==> src/rtl/alu_muldiv_if.sv <==
// Request/response channel between the EX stage and the iterative multiply/divide unit.
interface alu_muldiv_if #(
    parameter int XLEN = 32
);
    logic            in_valid;
    logic            in_ready;
    logic [2:0]      in_op;
    logic [XLEN-1:0] in_a;
    logic [XLEN-1:0] in_b;
    logic            out_valid;
    logic            out_ready;
    logic [XLEN-1:0] out_result;
    logic            busy;

    modport master (
        output in_valid, in_op, in_a, in_b, out_ready,
        input  in_ready, out_valid, out_result, busy
    );

    modport slave (
        input  in_valid, in_op, in_a, in_b, out_ready,
        output in_ready, out_valid, out_result, busy
    );
endinterface

==> src/rtl/alu_muldiv_iter.sv <==
// Iterative RV32M multiply/divide unit: shift-add multiply and restoring divide on unsigned
// magnitudes, with sign fix-up and RISC-V special-case results applied in a final cycle.
module alu_muldiv_iter #(
    parameter int XLEN      = 32,
    parameter bit ZERO_SKIP = 1'b1
) (
    input  logic        clk,
    input  logic        rst,
    input  logic        flush,
    alu_muldiv_if.slave bus
);
    localparam int CW = $clog2(XLEN);
    localparam logic [XLEN-1:0]   MIN_VAL = {1'b1, {(XLEN-1){1'b0}}};
    localparam logic [XLEN-1:0]   ONES    = {XLEN{1'b1}};
    localparam logic [XLEN-1:0]   ONE_X   = {{(XLEN-1){1'b0}}, 1'b1};
    localparam logic [2*XLEN-1:0] ONE_2X  = {{(2*XLEN-1){1'b0}}, 1'b1};

    typedef enum logic [2:0] {
        IDLE = 3'd0,
        PREP = 3'd1,
        CALC = 3'd2,
        FIX  = 3'd3,
        DONE = 3'd4
    } state_t;

    state_t            state_r, next_s;
    logic [CW-1:0]     cnt_r;
    logic [2:0]        op_r;
    logic [XLEN-1:0]   a_r, b_r, ma_r, mb_r, result_r;
    logic [2*XLEN-1:0] acc_r;
    logic              neg_r, rsign_r, in_ready_r, out_valid_r, busy_r;

    logic              accept_s, is_div_s, signed_a_s, signed_b_s, neg_a_s, neg_b_s;
    logic              div_zero_s, ovf_s, fast_s, q_bit_s;
    logic [XLEN-1:0]   abs_a_s, abs_b_s, div_rem_s, quot_s, remv_s, fix_result_s;
    logic [XLEN:0]     trial_s;
    logic [2*XLEN-1:0] mul_acc_s, div_acc_s, prod_s;

    assign bus.in_ready   = in_ready_r;
    assign bus.out_valid  = out_valid_r;
    assign bus.out_result = result_r;
    assign bus.busy       = busy_r;

    // Operation decode, operand magnitudes and special-case detection on the registered request
    always_comb begin
        accept_s   = bus.in_valid & in_ready_r & ~flush;
        is_div_s   = op_r[2];
        signed_a_s = (op_r == 3'd1) | (op_r == 3'd2) | (op_r == 3'd4) | (op_r == 3'd6);
        signed_b_s = (op_r == 3'd1) | (op_r == 3'd4) | (op_r == 3'd6);
        neg_a_s    = signed_a_s & a_r[XLEN-1];
        neg_b_s    = signed_b_s & b_r[XLEN-1];
        abs_a_s    = neg_a_s ? (~a_r + ONE_X) : a_r;
        abs_b_s    = neg_b_s ? (~b_r + ONE_X) : b_r;
        div_zero_s = is_div_s & (b_r == {XLEN{1'b0}});
        ovf_s      = is_div_s & ~op_r[0] & (a_r == MIN_VAL) & (b_r == ONES);
        fast_s     = ZERO_SKIP & (div_zero_s | ovf_s);
    end

    // One iteration step of each datapath plus the final sign correction and result select
    always_comb begin
        mul_acc_s = {acc_r[2*XLEN-2:0], 1'b0}
                  + (mb_r[cnt_r] ? {{XLEN{1'b0}}, ma_r} : {(2*XLEN){1'b0}});
        // High half of acc holds the partial remainder, low half shifts in quotient bits
        trial_s   = {acc_r[2*XLEN-1:XLEN], ma_r[cnt_r]};
        q_bit_s   = (trial_s >= {1'b0, mb_r});
        div_rem_s = q_bit_s ? (trial_s[XLEN-1:0] - mb_r) : trial_s[XLEN-1:0];
        div_acc_s = {div_rem_s, acc_r[XLEN-2:0], q_bit_s};
        prod_s    = neg_r ? (~acc_r + ONE_2X) : acc_r;
        quot_s    = neg_r ? (~acc_r[XLEN-1:0] + ONE_X) : acc_r[XLEN-1:0];
        remv_s    = rsign_r ? (~acc_r[2*XLEN-1:XLEN] + ONE_X) : acc_r[2*XLEN-1:XLEN];
        case (op_r)
            3'd0:             fix_result_s = prod_s[XLEN-1:0];
            3'd1, 3'd2, 3'd3: fix_result_s = prod_s[2*XLEN-1:XLEN];
            3'd4, 3'd5: begin
                if (div_zero_s) begin
                    fix_result_s = ONES;
                end else if (ovf_s) begin
                    fix_result_s = MIN_VAL;
                end else begin
                    fix_result_s = quot_s;
                end
            end
            default: begin
                if (div_zero_s) begin
                    fix_result_s = a_r;
                end else if (ovf_s) begin
                    fix_result_s = {XLEN{1'b0}};
                end else begin
                    fix_result_s = remv_s;
                end
            end
        endcase
    end

    // Next-state logic; flush overrides every transition
    always_comb begin
        next_s = state_r;
        case (state_r)
            IDLE: begin
                if (accept_s) begin
                    next_s = PREP;
                end else begin
                    next_s = IDLE;
                end
            end
            PREP: begin
                if (fast_s) begin
                    next_s = FIX;
                end else begin
                    next_s = CALC;
                end
            end
            CALC: begin
                if (cnt_r == {CW{1'b0}}) begin
                    next_s = FIX;
                end else begin
                    next_s = CALC;
                end
            end
            FIX:  next_s = DONE;
            DONE: begin
                if (bus.out_ready) begin
                    next_s = IDLE;
                end else begin
                    next_s = DONE;
                end
            end
            default: next_s = IDLE;
        endcase
        if (flush) begin
            next_s = IDLE;
        end else begin
            next_s = next_s;
        end
    end

    // State register and handshake outputs registered from the next state
    always_ff @(posedge clk or posedge rst) begin
        if (rst) begin
            state_r     <= IDLE;
            in_ready_r  <= 1'b1;
            out_valid_r <= 1'b0;
            busy_r      <= 1'b0;
        end else begin
            state_r     <= next_s;
            in_ready_r  <= (next_s == IDLE);
            out_valid_r <= (next_s == DONE);
            busy_r      <= (next_s != IDLE);
        end
    end

    // Operand capture, iteration datapath and result register
    always_ff @(posedge clk or posedge rst) begin
        if (rst) begin
            op_r     <= 3'd0;
            a_r      <= {XLEN{1'b0}};
            b_r      <= {XLEN{1'b0}};
            ma_r     <= {XLEN{1'b0}};
            mb_r     <= {XLEN{1'b0}};
            neg_r    <= 1'b0;
            rsign_r  <= 1'b0;
            cnt_r    <= {CW{1'b0}};
            acc_r    <= {(2*XLEN){1'b0}};
            result_r <= {XLEN{1'b0}};
        end else if (!flush) begin
            case (state_r)
                IDLE: begin
                    if (accept_s) begin
                        op_r <= bus.in_op;
                        a_r  <= bus.in_a;
                        b_r  <= bus.in_b;
                    end
                end
                PREP: begin
                    ma_r    <= abs_a_s;
                    mb_r    <= abs_b_s;
                    neg_r   <= neg_a_s ^ neg_b_s;
                    rsign_r <= neg_a_s;
                    cnt_r   <= CW'(XLEN-1);
                    acc_r   <= {(2*XLEN){1'b0}};
                end
                CALC: begin
                    acc_r <= is_div_s ? div_acc_s : mul_acc_s;
                    cnt_r <= cnt_r - CW'(1);
                end
                FIX:     result_r <= fix_result_s;
                default: result_r <= result_r;
            endcase
        end
    end
endmodule

==> src/flat_wrapper.sv <==
// flat-port wrapper written by rule: the top's interface ports become plain ports
module alu_muldiv_iter_flat 
#(
    parameter int XLEN      = 32,
    parameter bit ZERO_SKIP = 1'b1
)
  (clk, rst, flush, bus_in_valid, bus_in_op, bus_in_a, bus_in_b, bus_out_ready, bus_in_ready, bus_out_valid, bus_out_result, bus_busy);
  alu_muldiv_if #(.XLEN(XLEN)) bus_i ();
  input  logic clk;
  input  logic rst;
  input  logic flush;
  input wire logic [$bits(bus_i.in_valid)-1:0] bus_in_valid;
  input wire logic [$bits(bus_i.in_op)-1:0] bus_in_op;
  input wire logic [$bits(bus_i.in_a)-1:0] bus_in_a;
  input wire logic [$bits(bus_i.in_b)-1:0] bus_in_b;
  input wire logic [$bits(bus_i.out_ready)-1:0] bus_out_ready;
  output wire logic [$bits(bus_i.in_ready)-1:0] bus_in_ready;
  output wire logic [$bits(bus_i.out_valid)-1:0] bus_out_valid;
  output wire logic [$bits(bus_i.out_result)-1:0] bus_out_result;
  output wire logic [$bits(bus_i.busy)-1:0] bus_busy;
  assign bus_i.in_valid = bus_in_valid;
  assign bus_i.in_op = bus_in_op;
  assign bus_i.in_a = bus_in_a;
  assign bus_i.in_b = bus_in_b;
  assign bus_i.out_ready = bus_out_ready;
  assign bus_in_ready = bus_i.in_ready;
  assign bus_out_valid = bus_i.out_valid;
  assign bus_out_result = bus_i.out_result;
  assign bus_busy = bus_i.busy;
  alu_muldiv_iter #(.XLEN(XLEN), .ZERO_SKIP(ZERO_SKIP)) u_core (.clk(clk), .rst(rst), .flush(flush), .bus(bus_i));
endmodule
==> config.mk <==
export PLATFORM = ihp-sg13g2
export DESIGN_NAME = alu_muldiv_iter_flat
export DESIGN_NICKNAME = d
export VERILOG_FILES = /design/src/rtl/alu_muldiv_if.sv /design/src/rtl/alu_muldiv_iter.sv /design/src/flat_wrapper.sv
export SDC_FILE = /design/constraint.sdc
export NUM_CORES = 1
export LEC_CHECK = 0
export BUFFER_PORTS_ARGS = -buffer_cell sg13g2_buf_2
export CAP_MARGIN = 20
export CORE_MARGIN = 20
export CORE_UTILIZATION = 52
export CTS_CLUSTER_DIAMETER = 200
export CTS_CLUSTER_SIZE = 5
export DETAILED_ROUTE_END_ITERATION = 10
export PLACE_DENSITY = 0.7
export SLEW_MARGIN = 20
export SYNTH_ARGS = -nofsm -noshare
export SYNTH_HDL_FRONTEND = slang
export SYNTH_SLANG_ARGS = --single-unit
==> constraint.sdc <==
create_clock -name clk -period 8.75 [get_ports clk]
set_input_delay 2.625 -clock clk [delete_from_list [all_inputs] [get_ports clk]]
set_output_delay 2.625 -clock clk [all_outputs]
set_load 0.05 [all_outputs]
# After elaboration in Yosys (flattened, before gate mapping)

Index checks and enable logic that the tools add are counted.

Flip-flop bits (word level): 240
Input bits: 72
Logic and storage cells: 97

$add $sub $neg: 8
Order comparisons: 2
Equal/unequal tests: 13
Multiplexer cells: 25
Bitwise gates (word level): 22
Reduce and logical (&&, ||, !) cells: 13

Operators with widths:

| kind                                                        | number |
|---|---|
| 2-to-1 mux 32 bit                                           | 10 |
| adder 32 x 1 -> 32 bit (second input constant)              | 4 |
| 2-to-1 mux 64 bit                                           | 2 |
| inverter 32 bit                                             | 4 |
| one-hot mux 64 bit (2 select lines)                         | 1 |
| one-hot mux 32 bit (3 select lines)                         | 1 |
| adder 64 x 1 -> 64 bit (second input constant)              | 1 |
| adder 64 bit                                                | 1 |
| equality test 32 bit (second input constant)                | 2 |
| inverter 64 bit                                             | 1 |
| greater-or-equal comparator 33 x 32 -> 1 bit                | 1 |
| logical NOT 32 bit                                          | 1 |
| subtractor 32 bit                                           | 1 |
| equality test 3 bit (second input constant)                 | 5 |
| one-hot mux 3 bit (5 select lines)                          | 1 |
| equality test 3 x 2 -> 1 bit (second input constant)        | 4 |
| binary-select mux 1 bit (select 5 bit)                      | 2 |
| one-hot mux 5 bit (2 select lines)                          | 1 |
| logical NOT 3 bit                                           | 3 |
| bitwise AND 1 bit                                           | 8 |
| equality test 3 x 1 -> 1 bit (second input constant)        | 2 |
| less-than comparator 5 x 6 -> 1 bit (second input constant) | 1 |
| 2-to-1 mux 3 bit                                            | 2 |
| bitwise OR 1 bit                                            | 6 |
| 11 further kinds                                            | 18 |

# Depth between registers and ports, before layout

Gate-level depths: netlist (run 1).

Depth after elaboration: 9
Mapped depth: 20
Depth with buffers taken out: 12

# Worst setup path before layout (run 1)

Ideal clock, no wire load.

Path kind: input-to-reg
Start: input port flush
End: register u_core.acc_r[10]
Library setup time: 0.128 ns
Arrival time: 3.783 ns
Setup slack: 4.839 ns
Stages on the path: 8
Path buffers: 5
Cells stage by stage: buf_1 > nor3_1 > nand2_1 > buf_1 > buf_1 > buf_1 > buf_1 > o21ai_1

Word-level cells in the longest chain between the ends: 2

RTL lines:

| element                              | RTL line               | text |
|---|---|---|
| from (decl)                          | flat_wrapper.sv:11     | `input logic flush;` |
| inverter 1 bit (no source line)      | n/a                    |  |
| AND reduction 2 bit (no source line) | n/a                    |  |
| to (signal assigned)                 | alu_muldiv_iter.sv:163 | `acc_r <= {(2*XLEN){1'b0}};` |
| to (signal assigned)                 | alu_muldiv_iter.sv:180 | `acc_r <= {(2*XLEN){1'b0}};` |
| to (signal assigned)                 | alu_muldiv_iter.sv:183 | `acc_r <= is_div_s ? div_acc_s : mul_acc_s;` |
| to (decl)                            | alu_muldiv_iter.sv:30  | `logic [2*XLEN-1:0] acc_r;` |

Every way passes these cells.
A chain may end at the register's enable or synchronous reset.

# Final worst setup path (run 1)

Start: input port flush
End: register u_core.a_r[1]

Word-level cells in the longest chain between the ends: 3

RTL lines:

| element                                  | RTL line               | text |
|---|---|---|
| inverter 1 bit (no source line) (*)      | n/a                    |  |
| bitwise AND 1 bit                        | alu_muldiv_iter.sv:46  | `accept_s = bus.in_valid & in_ready_r & ~flush;` |
| AND reduction 3 bit (no source line) (*) | n/a                    |  |
| to (signal assigned)                     | alu_muldiv_iter.sv:156 | `a_r <= {XLEN{1'b0}};` |
| to (signal assigned)                     | alu_muldiv_iter.sv:170 | `a_r <= bus.in_a;` |
| to (decl)                                | alu_muldiv_iter.sv:29  | `logic [XLEN-1:0] a_r, b_r, ma_r, mb_r, result_r;` |

Mark *: on every way between the ends. The rest lies on a longest branch, timed or not.

==> reports/qor.yml, run 1 <==
outcome:
  outcome: "finished, final reports clean"
routing:
  wl_per_cell_um: 31.6
  wl_metal4_um: 7170
  dr_total_vias: 20100
  firstDrtPassIters: 5
  wl_metal2_um: 42600
  metal3_length_um: 40300
  drtIter0Drc: 1688
  route.detailed.drc: 0
  drt-total-wl_um: 90400
  ant_nets: 0
  routed_via_density: 7.02
clock_tree:
  htree_levels: 3
  root_buffer: "buf_8"
  postCtsSetupRepairBufs: 0
  insertion_delay_ns: 0.35
  holdBufCountCts: 0
  cts_buffers: 57
  ctsResizeCount: 0
  clock-sinks: 239
  cts_tree: "done"
  path_clk_slew_ns: 0.02
  clock_path_buffers: 3
floorplanning:
  die_y_um: 308
  start_util_pct: 52.8
  floorplan.die_area_um2: 94800
  nWellTaps: 0
  core_um2: 70700
  rows: 70
  io_pins: 107
  die_w_um: 308
critical_path:
  critical_path_class: "input port to register"
  startpoint_type: "input port"
  cp_slowest_cell: "buf_1"
  crit_family: "buffers and inverters"
  r2r_slack_ns: 4.51
  critPathRequiredTime_ns: 8.96
  crit_buf_inv: 6
  crit_path_frequent_cell: "buf_1"
  cp_slowest_stage_delay_ns: 0.27
  path_cells: "buf_2 -> nor2_1 -> nand4_1 -> buf_1 -> buf_1 -> buf_1 -> buf_1 -> buf_1 -> mux2_1"
  path_max_fanout: 8
  reg2reg_depth: 17
  crit_path_end_kind: "register"
  reg2reg_from: "u_core.cnt_r[1]"
  r2r-end: "u_core.acc_r[42]"
  worstPathArrival_ns: 4.52
timing:
  slew_headroom_pct: 72.5
  tightest_slew_ns: 0.688
  slew_viol_final: 0
  finalHoldViolations: 0
  fmax_mhz: 232
  finalCritPeriodShare_pct: 49.3
  setup_tns_ns: 0
  min_period_ns: 4.31
  worst_slack_ns: 4.44
  setup_violations: 0
  drv_fanout: 0
  fin_skew_ns: 0.0208
  rsz0062_at_grt: "false"
power_and_ir_drop:
  ir_drop_v: 0.00315
  cellLeakagePower_nw: 2190
  p_per_area_nw_per_um2: 169
worst_hold_path:
  worstHoldStart: "u_core.ma_r[10]"
  whs_path_depth: 2
  holdPathEnd: "u_core.ma_r[10]"
  hp-class: "register to register"
yosys:
  synthCells: 2822
  synth_top_area_share_pct: 31.4
  synthTopCellsByCount: "nand2_1 (376), o21ai_1 (337), buf_1 (253)"
  yosys_warnings: 1
  yosysMostFrequentCell: "nand2_1"
  synth_area_um2: 37300
  ys_seq_elements: 239
  synth.area.top_cells: "dfrbpq_1 (31%), o21ai_1 (8.2%), nand2_1 (7.3%)"
  ys_seq_area_share_pct: 31.4
  syn_area_per_cell_um2: 13.2
  yosysUniqueCellTypes: 38
  synth_nets: 2894
  synth_ff_type: "dfrbpq_1"
  yosysTopAreaCell: "dfrbpq_1"
placed_design:
  gp_congestion: 0.514
  place_ws_ns: 4.08
  postPlaceCellArea_um2: 36400
  portBuffers: 106
  dpl.hpwl_um: 72900
cells_and_area:
  postLayoutCoreUtil_pct: 54.9
  finalInstanceArea_um2: 38800
  area_growth_pct: 4.02
  drive_gt1_share_pct: 6.26
  layout.nets: 2933
  fillers: 4032
  diodes: 0
grt:
  antenna_found_initial: 0
  grt.overflow.total: 0
  grt_first_pass_wirelength_um: 136000
  grt_use_total_pct: 12.3
  grt_pass1_vias: 18900
  grt_start_max_net_pins: 9
flow_run:
  maxCapViolCount: 0
==> where the power goes <==
part	switching, mW	internal [mW]	total, mW
clock network	0.399	0.866	1.27
logic	1.83	1.11	2.94
registers	0.372	1.96	2.34
total	2.60	3.94	6.54
==> final cells by class <==
type                            instances  area (µm²)  share of cell area (%)
Clock buffer                           57        2390                    6.15
Clock inverter                          1        5.44                  0.0140
Multi-Input combinational cell       2051       21100                    54.3
Timing Repair Buffer                  369        2870                    7.39
Inverter                              143         778                    2.00
Sequential cell                       239       11700                    30.2
==> sequential cells by signal, indices dropped and copies added, names as in the netlist <==
register	cells
u_core.bus.out_valid	1
u_core.bus.busy	1
u_core.state_r	2
u_core.op_r	3
u_core.neg_r	1
u_core.acc_r	64
u_core.b_r	32
u_core.bus.out_result	32
u_core.ma_r	32
u_core.bus.in_ready	1
u_core.rsign_r	1
u_core.a_r	32
u_core.mb_r	32
u_core.cnt_r	5
==> cells in the final DEF (no fill, tap or decap), types with 2 or more instances in the layout <==
cell and instances:
xor2_1 61, o21ai_1 337, buf_8 9, buf_16 48, buf_1 263, or4_1 30
a21oi_2 2, nand3b_1 26, and3_1 23, inv_1 144, nor2b_1 52, dfrbpq_1 239
or3_1 17, nor4_1 33, mux2_1 69, and4_1 23, a21oi_1 109, nand4_1 53
or2_1 32, a221oi_1 60, nand3_1 78, nor3_1 46, xnor2_1 185, nor4_2 7
and2_1 41, a22oi_1 78, nor2_1 200, buf_2 106, mux4_1 5, nor3_2 3
nand2b_1 69, nand2_1 376, a21o_1 32
==> worst register-to-register path, stage by stage, from the launching register on <==
cell	delay, ns
dfrbpq_1	0.34
buf_1	0.28
inv_1	0.21
and4_1	0.15
nor4_2	0.20
or4_1	0.31
buf_1	0.21
buf_1	0.20
o21ai_1	0.08
a22oi_1	0.23
nand3_1	0.25
a21o_1	0.27
a221oi_1	0.38
buf_1	0.24
buf_1	0.23
nand4_1	0.21
and4_1	0.14
or4_1	0.20
==> per-stage QoR <==
| step | hold WS, ns | cells | power (mW) |
|---|---|---|---|
| 2_1_floorplan | 0.280 | 2822 | 4.68 |
| 3_3_place_gp | 0.271 | 2802 | 5.12 |
| 3_5_place_dp | 0.282 | 2802 | 5.21 |
| 4_1_cts | 0.288 | 2860 | 6.48 |
| 5_1_grt | 0.306 | 2860 | 6.90 |
| 6_report | 0.289 | 2860 | 6.54 |
==> cells by family (layout without fill, tap and decap cells) <==
group | count (synthesis) | in the layout | synth area share, %
AO/OA/AOI/OAI | 618 | 618 | 16.6
XOR/XNOR | 246 | 246 | 9.57
buffers and inverters | 532 | 570 | 12.2
flip-flops | 239 | 239 | 31.4
multiplexers | 74 | 74 | 3.86
AND/OR/NAND/NOR | 1113 | 1113 | 26.4
==> layer usage <==
layer | track usage [%] | part of all wire, % | vias to the layer above
Metal4 | 0.723 | 7.9 | 29
Metal5 | 0.0872 | 0.44 | -
Metal3 | 19.7 | 45 | 1013
Metal2 | 29.6 | 47 | 9283
Metal1 | - | - | 9748
==> worst max path at each step <==
stage               startpoint          endpoint  cells after the start
2_1_floorplan              rst     u_core.a_r[0]                      1
4_1_cts                  flush     u_core.a_r[4]                      9
6_report                 flush     u_core.a_r[1]                      9
3_3_place_gp             flush     u_core.a_r[8]                      9
5_1_grt        u_core.cnt_r[1]  u_core.acc_r[42]                     17
3_5_place_dp             flush     u_core.a_r[1]                      9
Power figures use the tool's default switching activity.
==> run 2, diff against run 1 <==
Clock period 8.75 ns to 4.3 ns, I/O delays scaled along.
==> reports/qor.yml, run 2 (synthesized netlist as in run 1, its figures left out) <==
clock_tree:
  root_buffer: "buf_8"  # unchanged
  insertion_delay_ns: 0.34  # was 0.35 ns
  htree_levels: 3  # unchanged
  postCtsSetupRepairBufs: 0  # unchanged
  cts_buffers: 57  # unchanged
  clock-sinks: 239  # unchanged
  cts_tree: "done"  # unchanged
  clock_path_buffers: 3  # unchanged
  path_clk_slew_ns: 0.02  # about the same
  holdBufCountCts: 0  # unchanged
  ctsResizeCount: 0  # unchanged
critical_path:
  critical_path_class: "register to register"  # was input port to register
  startpoint_type: "register"  # was input port
  endpoint: "u_core.acc_r[40]"  # was u_core.a_r[1]
  crit_start: "u_core.cnt_r[2]"  # was flush
  critPathRequiredTime_ns: 4.51  # was 8.96 ns
  worstPathArrival_ns: 3.89  # was 4.52 ns
  reg2reg_from: "u_core.cnt_r[2]"  # was u_core.cnt_r[1]
  r2r-end: "u_core.acc_r[40]"  # was u_core.acc_r[42]
  crit_path_end_kind: "register"  # unchanged
  r2r_slack_ns: 0.62  # was 4.51 ns
  path_max_fanout: 8  # unchanged
  reg2reg_depth: 15  # was 17
grt:
  antenna_found_initial: 0  # unchanged
  grt_use_total_pct: 12.6  # was 12.3%
  grt.overflow.total: 0  # unchanged
  grt_pass1_vias: 19000  # was 18.9k
  grt_start_max_net_pins: 9  # unchanged
  grt_first_pass_wirelength_um: 139000  # was 136,000 µm
floorplanning:
  core_um2: 70700  # unchanged
  floorplan.die_area_um2: 94800  # unchanged
  die_y_um: 308  # unchanged
  rows: 70  # unchanged
  nWellTaps: 0  # unchanged
  start_util_pct: 52.8  # unchanged
  io_pins: 107  # unchanged
  die_w_um: 308  # unchanged
timing:
  setup_violations: 0  # unchanged
  tightest_slew_ns: 0.688  # about the same
  finalHoldViolations: 0  # unchanged
  fmax_mhz: 272
  slew_headroom_pct: 72.6  # was 72.5%
  min_period_ns: 3.68
  slew_viol_final: 0  # unchanged
  whs_ns: 0.287  # was 0.289 ns
  worst_slack_ns: 0.618  # was 4.44 ns
  rsz0062_at_grt: "false"  # unchanged
  finalCritPeriodShare_pct: 85.6
  drv_fanout: 0  # unchanged
  fin_skew_ns: 0.0121  # was 0.0208 ns
  setup_tns_ns: 0  # unchanged
placed_design:
  place_ws_ns: 0.748  # was 4.08 ns
  gp_congestion: 0.578  # was 0.514
  placedCellCount: 2807  # was 2,802
  portBuffers: 106  # unchanged
  dpl.hpwl_um: 75300  # was 72,900 µm
cells_and_area:
  largest_reg_flops: 64  # unchanged
  largest-register: "u_core.acc_r"  # unchanged
  final_common_cell: "nand2_1"  # unchanged
  drive_gt1_share_pct: 6.42  # was 6.26%
  diodes: 0  # unchanged
  mostFrequentLayoutCells: "nand2_1 (376), o21ai_1 (337), buf_1 (264)"  # was nand2_1 (376), o21ai_1 (337), buf_1 (263)
  layout.nets: 2938  # was 2,933
  postLayoutCoreUtil_pct: 54.9  # about the same
  fin_cells: 2865  # was 2,860
  area_growth_pct: 4.15  # was 4.02%
flow_run:
  maxCapViolCount: 0  # unchanged
routing:
  drtIter0Drc: 1683  # was 1,688
  firstDrtPassIters: 5  # unchanged
  route.detailed.drc: 0  # unchanged
  wl_per_cell_um: 32.6  # was 31.6 µm
  dr_total_vias: 20500  # was 20.1k
  drt-total-wl_um: 93400  # was 90,400 µm
  ant_nets: 0  # unchanged
  routed_via_density: 7.15  # was 7.02
outcome:
  outcome: "finished, final reports clean"  # unchanged
power_and_ir_drop:
  switching_power_mw: 5.36  # was 2.60 mW
  p_comb_share_pct: 44.7  # was 44.9%
  switching_share_pct: 40.0  # was 39.7%
  p_int_mw: 8.03  # was 3.94 mW
  pwr-share-seq_pct: 36.0  # was 35.7%
  p_per_area_nw_per_um2: 345  # was 169 nW/µm²
  power_frac_clock_pct: 19.3  # was 19.4%
  cellLeakagePower_nw: 2190  # about the same
  ir_drop_v: 0.0157  # was 0.00315 V
worst_hold_path:
  hp-class: "register to register"  # unchanged
run 2: changes by cell type in the layout (fill, tap and decap cells not counted):
cell | previous run | this run
buf_2 | 106 | 110
buf_1 | 263 | 264
inv_1 | 144 | 143
inv_2 | 0 | 1
run 2: worst min path at each step:
stage,start,to,depth (start not counted)
3_3_place_gp,u_core.acc_r[13],u_core.acc_r[13],2
3_5_place_dp,u_core.acc_r[13],u_core.acc_r[13],2
2_1_floorplan,u_core.mb_r[28],u_core.mb_r[28],2
4_1_cts,u_core.acc_r[13],u_core.acc_r[13],2
5_1_grt,u_core.acc_r[13],u_core.acc_r[13],2
6_report,u_core.acc_r[13],u_core.acc_r[13],2
run 2: layout make-up:
class	instances	area, µm²
Clock inverter	1	5.44
Clock buffer	57	2390
Sequential cell	239	11700
Inverter	143	780
Multi-Input combinational cell	2051	21100
Fill cell	4045	31900
Timing Repair Buffer	374	2910
run 2: routing by layer:
| metal | wire length [µm] | vias up | global-route usage (%) |
|---|---|---|---|
| Metal5 | 268 | - | 0.0545 |
| Metal4 | 7640 | 27 | 0.872 |
| Metal3 | 42300 | 1082 | 20.4 |
| Metal2 | 43200 | 9628 | 30.3 |
| Metal1 | - | 9742 | - |
run 2: worst max-delay path: stages, from the launching register on:
cell and delay (ns):
dfrbpq_1 0.27, buf_1 0.27, mux4_1 0.24, nand2_1 0.06, a21oi_1 0.13, or4_1 0.26, buf_1 0.20, nand2_1 0.12
a22oi_1 0.26, nand3_1 0.23, a21o_1 0.24, a221oi_1 0.59, buf_1 0.30, and4_1 0.21, or4_1 0.09, nand3_1 0.07
run 2: metrics by stage:
stage               instance area, µm²  power (mW)
global placement                 36500        10.5
CTS                              38900        13.2
detailed placement               36500        10.6
floorplan                        37300        9.50
global route                     38900        14.1
finish                           38900        13.4
run 2: power groups by stage:
stage               sequential, mW  clock, mW  combinational (mW)
floorplan                     4.26          0                5.24
global placement              4.83          0                5.65
detailed placement            4.82          0                5.80
CTS                           4.81       2.59                5.83
global route                  4.91       2.67                6.48
finish                        4.83       2.59                5.98
